File: src/rtl/mem_port_arbiter_pkg.sv
// Shared types for the memory port arbiter: who owns the port, what operation
// the latched transaction performs, and the arbiter FSM state encoding.
package mem_port_arbiter_pkg;

  typedef enum logic [1:0] {
    ARB_NONE = 2'd0,
    ARB_I    = 2'd1,
    ARB_D    = 2'd2
  } arb_owner_t;

  typedef enum logic {
    OP_RD = 1'b0,
    OP_WR = 1'b1
  } arb_op_t;

  typedef enum logic [1:0] {
    IDLE    = 2'd0,
    GRANT_I = 2'd1,
    GRANT_D = 2'd2
  } arb_state_t;

endpackage

File: src/rtl/mem_port_arbiter.sv
// Shares one memory port between the instruction fetcher (read-only) and the
// load/store unit. One grant per transaction: the request is latched in IDLE,
// held on the memory bus until mem_resp, and the response is routed back to
// the owner in the same cycle. Data requests have priority unless the fetcher
// has been passed over STARVE_LIMIT times in a row.
module mem_port_arbiter #(
  parameter int DATA_WIDTH   = 32,
  parameter int STARVE_LIMIT = 4
) (
  input  logic                    clk,
  input  logic                    rst,
  input  logic                    i_read,
  input  logic [31:0]             i_address,
  output logic [DATA_WIDTH-1:0]   i_rdata,
  output logic                    i_resp,
  input  logic                    d_read,
  input  logic                    d_write,
  input  logic [31:0]             d_address,
  input  logic [DATA_WIDTH-1:0]   d_wdata,
  input  logic [DATA_WIDTH/8-1:0] d_mbe,
  output logic [DATA_WIDTH-1:0]   d_rdata,
  output logic                    d_resp,
  output logic                    mem_read,
  output logic                    mem_write,
  output logic [31:0]             mem_address,
  output logic [DATA_WIDTH-1:0]   mem_wdata,
  output logic [DATA_WIDTH/8-1:0] mem_mbe,
  input  logic [DATA_WIDTH-1:0]   mem_rdata,
  input  logic                    mem_resp
);
  import mem_port_arbiter_pkg::*;

  localparam int CNT_W = $clog2(STARVE_LIMIT + 1);
  localparam int MBE_W = DATA_WIDTH / 8;

  arb_state_t              state_r, state_next_s;
  arb_op_t                 op_r, op_next_s;
  arb_owner_t              owner_s;
  logic [31:0]             addr_r, addr_next_s;
  logic [DATA_WIDTH-1:0]   wdata_r, wdata_next_s;
  logic [MBE_W-1:0]        mbe_r, mbe_next_s;
  logic [CNT_W-1:0]        starve_cnt_r, starve_cnt_next_s;
  logic                    d_req_s;
  logic                    starve_hit_s;
  logic                    grant_s;

  // Pick the owner for a new grant: D first, unless I has been starved out.
  always_comb begin
    owner_s      = ARB_NONE;
    d_req_s      = d_read | d_write;
    starve_hit_s = (starve_cnt_r == CNT_W'(STARVE_LIMIT));
    if (i_read && (!d_req_s || starve_hit_s)) begin
      owner_s = ARB_I;
    end else if (d_req_s) begin
      owner_s = ARB_D;
    end else begin
      owner_s = ARB_NONE;
    end
  end

  // Next-state logic: latch the winning request in IDLE, hold it until mem_resp.
  always_comb begin
    state_next_s      = state_r;
    op_next_s         = op_r;
    addr_next_s       = addr_r;
    wdata_next_s      = wdata_r;
    mbe_next_s        = mbe_r;
    starve_cnt_next_s = starve_cnt_r;
    case (state_r)
      IDLE: begin
        case (owner_s)
          ARB_I: begin
            state_next_s      = GRANT_I;
            op_next_s         = OP_RD;
            addr_next_s       = i_address;
            wdata_next_s      = {DATA_WIDTH{1'b0}};
            mbe_next_s        = {MBE_W{1'b0}};
            starve_cnt_next_s = {CNT_W{1'b0}};
          end
          ARB_D: begin
            state_next_s = GRANT_D;
            // A simultaneous read and write is treated as a store.
            op_next_s    = d_write ? OP_WR : OP_RD;
            addr_next_s  = d_address;
            wdata_next_s = d_wdata;
            mbe_next_s   = d_mbe;
            if (!i_read) begin
              starve_cnt_next_s = {CNT_W{1'b0}};
            end else if (starve_hit_s) begin
              starve_cnt_next_s = starve_cnt_r;
            end else begin
              starve_cnt_next_s = starve_cnt_r + CNT_W'(1);
            end
          end
          default: begin
            state_next_s = IDLE;
            if (!i_read) begin
              starve_cnt_next_s = {CNT_W{1'b0}};
            end else begin
              starve_cnt_next_s = starve_cnt_r;
            end
          end
        endcase
      end
      GRANT_I, GRANT_D: begin
        if (mem_resp) begin
          state_next_s = IDLE;
        end else begin
          state_next_s = state_r;
        end
      end
      default: begin
        state_next_s = IDLE;
      end
    endcase
  end

  // State and latched-request registers with synchronous reset.
  always_ff @(posedge clk) begin
    if (rst) begin
      state_r      <= IDLE;
      op_r         <= OP_RD;
      addr_r       <= 32'd0;
      wdata_r      <= {DATA_WIDTH{1'b0}};
      mbe_r        <= {MBE_W{1'b0}};
      starve_cnt_r <= {CNT_W{1'b0}};
    end else begin
      state_r      <= state_next_s;
      op_r         <= op_next_s;
      addr_r       <= addr_next_s;
      wdata_r      <= wdata_next_s;
      mbe_r        <= mbe_next_s;
      starve_cnt_r <= starve_cnt_next_s;
    end
  end

  // Memory-side outputs come straight from the latched registers.
  always_comb begin
    grant_s     = (state_r != IDLE);
    mem_read    = grant_s && (op_r == OP_RD);
    mem_write   = grant_s && (op_r == OP_WR);
    mem_address = addr_r;
    mem_wdata   = wdata_r;
    mem_mbe     = mbe_r;
  end

  // Route the memory response to the owner only; rdata is zero without resp.
  always_comb begin
    i_resp  = (state_r == GRANT_I) && mem_resp;
    d_resp  = (state_r == GRANT_D) && mem_resp;
    i_rdata = {DATA_WIDTH{1'b0}};
    d_rdata = {DATA_WIDTH{1'b0}};
    if (i_resp) begin
      i_rdata = mem_rdata;
    end else begin
      i_rdata = {DATA_WIDTH{1'b0}};
    end
    if (d_resp) begin
      d_rdata = mem_rdata;
    end else begin
      d_rdata = {DATA_WIDTH{1'b0}};
    end
  end

endmodule

File: config.mk
export PLATFORM = ihp-sg13g2
export DESIGN_NAME = mem_port_arbiter
export DESIGN_NICKNAME = d
export VERILOG_FILES = /design/src/rtl/mem_port_arbiter_pkg.sv /design/src/rtl/mem_port_arbiter.sv
export SDC_FILE = /design/constraint.sdc
export NUM_CORES = 1
export LEC_CHECK = 0
export BUFFER_PORTS_ARGS = -buffer_cell sg13g2_buf_2
export CAP_MARGIN = 20
export CORE_MARGIN = 20
export CORE_UTILIZATION = 46
export CTS_BUF_LIST = sg13g2_buf_4 sg13g2_buf_8
export CTS_CLUSTER_DIAMETER = 80
export CTS_CLUSTER_SIZE = 7
export DETAILED_ROUTE_END_ITERATION = 6
export PLACE_DENSITY = 0.84
export SLEW_MARGIN = 5
export SYNTH_ARGS = -nofsm -noshare
export SYNTH_HDL_FRONTEND = slang
export SYNTH_SLANG_ARGS = --single-unit
File: constraint.sdc
create_clock -name clk -period 1.33 [get_ports clk]
set_input_delay 0.1995 -clock clk [delete_from_list [all_inputs] [get_ports clk]]
set_output_delay 0.1995 -clock clk [all_outputs]
set_load 0.01 [all_outputs]
==> out/qor.txt, run 1 <==
placed inst area = 10,150 sq um
post-route setup slack = 0.03122 ns
Peak Freq = 0.7700 GHz
Peak supply drop = 0.01125 V
Register-to-Register Path Depth = 8
TritonCTS Buffers = 17
worst slack, placed = -0.04698 ns
Synth area leader = dfrbpq_1
CP endpoint kind = output pin
endpoints failing hold = 0
register bit total from synthesis = 74
first-pass GRT wire length = 33,210 um
Metal3 wire len = 8805 um
r2r endpoint = mem_wdata[7]
final critical-path required period = 1.299 ns
WHS Path Cells = 3
max-fanout violation count = 1
Die Y = 165.0 um
worst setup path endpoint = d_rdata[24]
max cap viols = 0
initial antenna violation count = 0
Worst-path clk slew = 0.03 ns
reg2reg setup slack = 0.07 ns
TNS Setup = 0 ns
Port Buffers = 273
Hold Path Class = in2reg
die area = 27,230 sq um
Pins Over Slew Limit = 0
Rows = 32
setup violators final = 0
Overall Global Routing Usage = 11.05%
Leakage = 353.2 nW
post-synthesis sequential area ratio = 50.44%
synth warn = 1
share of the synthesized area in the top cell type = 50.44%
RePlAce Congestion = 0.5619
Area contributors post-synth = dfrbpq_1, and2_1, nor2_1, a221oi_1, a22oi_1
worst-margin pin slew = 0.2218 ns
vias in the first global route = 4,570
clock sink total = 74
DRT Wirelength = 23,160 um
NumNets Final = 965
antenna viol nets, final = 0
CP max FO = 8
Required @ worst endpoint = 1.13 ns
DR WL/cell = 27.87 um
Power Dens Cells = 535.0 nW/um^2
iteration count of the initial detailed-routing pass = 5
period utilization = 97.65%
Area Growth Syn to Fin = 49.45%
fin util = 71.17%
Initial Util = 47.62%
Netlist cell types = 29
Mapped Cells = 428
Post-Syn Area per Cell = 16.80 sq um
tap cells = 0
unrepaired setup endpoints after global routing = true
CTS H-tree lvls = 4
DRT Metal2 WL = 13,610 um
Die Wd = 165.0 um
I/O Pins = 274
CTS tree = built
Clock Latency Late Sink = 0.33 ns
critical path startpoint category = register
antenna cell count = 0
Max Root-Sink Buffers = 2
Remaining DRCs = 0
grt total ovfl = 0
Post-CTS Hold Buffers = 0
Crit Path Class = reg2out
post-layout instance area = 10,740 sq um
Metal4 routed WL = 750 um
Root Buffer = buf_4
Slew HR = 91.16%
filler instances = 726
share of cells above drive strength 1 = 39.11%
Post-Syn Area = 7189 sq um
Post-DP HPWL = 19,610 um
Crit. Startpoint = state_r[1]
skew final = 0.004761 ns
drt via density = 5.403
largest net degree at the start of global routing = 17
Critical Path AT = 1.10 ns
area of the core = 15,100 sq um
failing checks = max-fanout violations
via count = 4,490
status = complete, but fails checks
1st-iter DRT viols = 218
Reg-to-Reg Start = state_r[1]
[state kept, by name, indices dropped and copies added, names as in the netlist]
signal and cells:
mem_mbe 4, mem_address 32, mem_wdata 32, starve_cnt_r 3, state_r 2, op_r 1
[critical path, cell delays in order, from the launching register on]
cell and delay (ns):
dfrbpq_2 0.22, inv_4 0.04, nor3_2 0.13, buf_2 0.14, buf_8 0.09, and2_1 0.09
buf_2 0.08
[where the power goes]
group / internal, mW / switching, mW
clock network: 0.918 / 0.620
logic: 0.424 / 0.471
registers: 3.24 / 0.0696
total: 4.59 / 1.16
[cells in the final DEF, fill, tap and decap left out, types with 5 or more instances in the layout]
cell type / instances
a221oi_1: 33
a22oi_1: 37
and2_1: 97
buf_1: 49
buf_2: 290
buf_4: 6
buf_8: 22
dfrbpq_1: 73
inv_1: 11
nor2_1: 73
nor3_1: 34
o21ai_1: 5
tiehi: 74
[cell usage after synthesis (all sizes together)]
cell type   n
a21o        2
a21oi       5
a221oi     33
a22oi      37
and2       97
and3        1
buf        43
dfrbpq     74
inv         6
mux2        1
nand2       3
nand2b      2
nand3       1
nand4       1
nor2       73
nor2b       3
nor3       35
nor4        2
o21ai       5
or2         2
tiehi       1
xor2        1
[timing repair]
action / CTS / global route
setup endpoints to repair: 60 / 78
resized for setup: 9 / 20
setup buffers: 3 / 3
endpoints found under the hold margin: 0 / 0
pin swaps: 1 / 22
[stage by stage]
step | total power, mW | cells | hold slack [ns]
after floorplan | 3.806 | 501 | 0.2605
after global placement | 4.162 | 800 | 0.2730
after detailed placement | 4.200 | 802 | 0.2862
after CTS | 5.754 | 828 | 0.04038
after global routing | 5.974 | 831 | 0.03220
final | 5.747 | 831 | 0.05450
[worst min path at each step]
stage,endpoint,startpoint
after floorplan,state_r[0],state_r[1]
after global placement,state_r[0],state_r[1]
after detailed placement,state_r[0],state_r[1]
after CTS,mem_mbe[0],d_mbe[0]
after global routing,mem_wdata[28],d_wdata[28]
final,mem_mbe[3],d_mbe[3]
[per-layer routing]
layer   GRT usage [%]  up-vias  part of all wire, %
Metal1              -     2277                    -
Metal2          31.12     2094                   59
Metal3          14.98      119                   38
Metal4              0        0                  3.2
Metal5              0        -                    0
[area by class of cell]
cell class	instances	area, sq um	area share [%]
clock buffer	17	391.9	3.648
clock inverter	6	32.66	0.3040
inverter	6	38.10	0.3547
multi-input combinational	304	2916	27.14
sequential	74	3627	33.76
tie	74	537.1	4.999
timing repair buffer	350	3201	29.79
[kinds of logic after synthesis]
| logic type | Yosys count | share of synthesized area [%] |
|---|---|---|
| flops | 74 | 50.44 |
| compound gates | 82 | 13.94 |
| simple gates | 220 | 26.13 |
| mux | 1 | 0.2524 |
| xor+xnor | 1 | 0.2020 |
| other cells | 1 | 0.1010 |
| buf+inv | 49 | 8.937 |
No activity file was read; power rests on OpenSTA's default activity.
==> run 2, diff against run 1 <==
--- a/config.mk
+++ b/config.mk
@@ -5,10 +5,11 @@
 export SDC_FILE = /design/constraint.sdc
 export NUM_CORES = 1
 export LEC_CHECK = 0
+export ABC_AREA = 1
 export BUFFER_PORTS_ARGS = -buffer_cell sg13g2_buf_2
 export CAP_MARGIN = 20
 export CORE_MARGIN = 20
-export CORE_UTILIZATION = 46
+export CORE_UTILIZATION = 49
 export CTS_BUF_LIST = sg13g2_buf_4 sg13g2_buf_8
 export CTS_CLUSTER_DIAMETER = 80
 export CTS_CLUSTER_SIZE = 7
==> run 2 against run 1 <==
  * The run still ends with max-fanout violations unresolved
  * Sequential share of layout area down 3.5 points
  * Total power is 4.0% higher
  * Worst setup slack got worse by 0.0041 ns
  * First-iteration DRC count increased by 0.46%
  * Critical path depth unchanged
  * Sequential power about the same
  * Final area grew 12%
==> out/qor.txt, run 2 <==
period utilization = 97.96% (was 97.65%)
Critical Path AT = 1.10 ns (about the same)
reg2reg setup slack = 0.14 ns (was 0.07 ns)
Remaining DRCs = 0 (unchanged)
initial antenna violation count = 0 (unchanged)
max cap viols = 0 (unchanged)
WHS Path Cells = 3 (unchanged)
via count = 4,721 (was 4,490)
Rows = 34 (was 32)
min-delay src = d_wdata[30] (was d_mbe[3])
Worst-path clk slew = 0.03 ns (about the same)
final critical-path required period = 1.303 ns (was 1.299 ns)
critical path cell sequence = inv_2 -> nor3_2 -> inv_4 -> buf_8 -> nor2_1 -> buf_2 (was inv_4 -> nor3_2 -> buf_2 -> buf_8 -> and2_1 -> buf_2)
DRT Wirelength = 23,030 um (was 23,160 um)
filler instances = 858 (was 726)
most frequent cell after synthesis = nand2_1 (was and2_1)
1st-iter DRT viols = 219 (was 218)
drt via density = 4.759 (was 5.403)
WHS = 0.04777 ns (was 0.05450 ns)
status = complete, but fails checks (unchanged)
I/O Pins = 274 (unchanged)
Die Wd = 171.4 um (was 165.0 um)
Leakage = 384.4 nW (was 353.2 nW)
Root Buffer = buf_4 (unchanged)
failing checks = max-fanout violations (unchanged)
Peak Freq = 0.7675 GHz (was 0.7700 GHz)
endpoints failing hold = 0 (unchanged)
area of the core = 16,840 sq um (was 15,100 sq um)
largest family of logic cells by synthesized area = simple AND/OR/NAND/NOR gates (unchanged)
Area contributors post-synth = dfrbpq_1, nand2_1, a21oi_2, nor2_1, nor2b_1 (was dfrbpq_1, and2_1, nor2_1, a221oi_1, a22oi_1)
first-pass GRT wire length = 33,220 um (was 33,210 um)
fin util = 71.21% (was 71.17%)
unrepaired setup endpoints after global routing = true (unchanged)
RePlAce Congestion = 0.5808 (was 0.5619)
Hold Path Class = in2reg (unchanged)
TritonCTS Buffers = 17 (unchanged)
Power Dens Cells = 498.3 nW/um^2 (was 535.0 nW/um^2)
Worst path slowest cell = dfrbpq_2 (unchanged)
antenna cell count = 0 (unchanged)
Mapped Cells = 586 (was 428)
multiplexer share of the synthesized area = 0% (was 0.2524%)
post-synthesis sequential area ratio = 42.86% (was 50.44%)
register bit total from synthesis = 74 (unchanged)
clock sink total = 74 (unchanged)
Post-Syn Area = 8459 sq um (was 7189 sq um)
synth warn = 1 (unchanged)
Die Y = 171.4 um (was 165.0 um)
Reg-to-Reg Start = state_r[1] (unchanged)
CTS tree = built (unchanged)
max-fanout violation count = 1 (unchanged)
iteration count of the initial detailed-routing pass = 4 (was 5)
DR WL/cell = 23.22 um (was 27.87 um)
Area Growth Syn to Fin = 41.78% (was 49.45%)
CP max FO = 8 (unchanged)
die area = 29,370 sq um (was 27,230 sq um)
share of cells above drive strength 1 = 41.94% (was 39.11%)
NumNets Final = 1,126 (was 965)
share of the synthesized area in the top cell type = 42.86% (was 50.44%)
commonest non-fill, non-tap cell in the layout = buf_2 (unchanged)
Port Buffers = 273 (unchanged)
largest net degree at the start of global routing = 17 (unchanged)
Post-Syn Area per Cell = 14.43 sq um (was 16.80 sq um)
antenna viol nets, final = 0 (unchanged)
Required @ worst endpoint = 1.13 ns (about the same)
Peak supply drop = 0.01824 V (was 0.01125 V)
Initial Util = 50.23% (was 47.62%)
Crit Path Class = reg2out (unchanged)
Hold Path Sink = mem_wdata[30] (was mem_mbe[3])
Pins Over Slew Limit = 0 (unchanged)
post-synthesis xor/xnor area fraction = 0.3432% (was 0.2020%)
CP endpoint kind = output pin (unchanged)
grt total ovfl = 0 (unchanged)
vias in the first global route = 4,732 (was 4,570)
worst stage delay on the critical path = 0.21 ns (was 0.22 ns)
most frequent cells in the layout = buf_2, nand2_1, inv_1, tiehi, dfrbpq_1 (was buf_2, and2_1, tiehi)
skew final = 0.004844 ns (was 0.004761 ns)
Clock Latency Late Sink = 0.33 ns (about the same)
worst-margin pin slew = 0.2286 ns (was 0.2218 ns)
Post-DP HPWL = 19,350 um (was 19,610 um)
r2r endpoint = mem_wdata[4] (was mem_wdata[7])
Synth area leader = dfrbpq_1 (unchanged)
compound-gate portion of the synthesized area = 10.81% (was 13.94%)
CTS H-tree lvls = 4 (unchanged)
Slew HR = 90.88% (was 91.16%)
setup violators final = 0 (unchanged)
critical path startpoint category = register (unchanged)
Netlist cell types = 23 (was 29)
Max Root-Sink Buffers = 2 (unchanged)
tap cells = 0 (unchanged)
main flop type after synthesis = dfrbpq_1 (unchanged)
Register-to-Register Path Depth = 8 (unchanged)
Overall Global Routing Usage = 10.17% (was 11.05%)
post-synthesis simple-gate area fraction = 31.17% (was 26.13%)
synth cell count leaders = nand2_1, dfrbpq_1, inv_1 (was and2_1, dfrbpq_1, nor2_1)
run 2: cell types whose count changed after synthesis, sizes merged, moves of 40 or more:
cell,change
a21oi,+69
and2,-97
inv,+68
nand2,+133
nand3,+40
nor2b,+62
run 2: worst max path at each step:
stage,startpoint,end,slack (ns),cells past startpoint
detailed placement,d_write,mem_address[16],0.07,10
global placement,d_read,mem_address[16],0.14,10
CTS,state_r[0],i_rdata[15],0.003,7
global route,state_r[1],d_rdata[27],-0.06,6
floorplan,state_r[1],d_rdata[10],0.34,5
finish,state_r[1],d_rdata[27],0.03,6
run 2: cell families after synthesis:
| kind of cell | after synthesis |
|---|---|
| and+or+nand+nor | 319 |
| DFF | 74 |
| AOI/OAI and AO/OA | 75 |
| other | 1 |
| xor gates and xnor gates | 2 |
| buffers and inverters | 115 |
run 2: stage by stage:
step	std cells	cell area, sq um	TNS [ns]	setup slack, ns	power, mW
6_report	992	11990	0	0.02712	5.976
4_1_cts	986	11740	0	0.003210	5.984
3_3_place_gp	962	11280	0	0.1386	4.425
5_1_grt	992	11990	-0.4874	-0.05546	6.208
3_5_place_dp	962	11280	0	0.06766	4.453
2_1_floorplan	659	8989	0	0.3446	4.104
run 2: per-layer routing:
metal	global-route usage, %	routed length [um]
Metal4	0.1101	433
Metal2	25.06	11890
Metal3	16.47	10710
Metal5	0	0
run 2: worst max-delay path: cells and delay by family (launching register included):
kind / cells / cell delay, ns
buf+inv: 4 / 0.35
simple gates: 2 / 0.23
flops: 1 / 0.21
run 2: what timing repair did:
| item | CTS | global route |
|---|---|---|
| hold endpoints to repair | 0 | 0 |
| endpoints found under the setup margin | 61 | 46 |
| gates resized for setup | 8 | 39 |
| pin swaps | 1 | 2 |
| hold buffers | 0 | 0 |
| setup buffers | 1 | 6 |
run 2: area by class of cell:
cell class                 count  area [sq um]  share of cell area, %
multi-input combinational    396          3649                  30.42
sequential                    74          3629                  30.26
timing repair buffer         351          3306                  27.56
tie                           74         537.1                  4.478
inverter                      74         448.2                  3.737
clock buffer                  17         391.9                  3.268
clock inverter                 6         32.66                 0.2723
run 2: where the power goes:
group	total (mW)	switching (mW)	internal, mW
registers	3.32	0.0693	3.25
clock network	1.51	0.591	0.918
logic	1.14	0.587	0.556
total	5.98	1.25	4.73
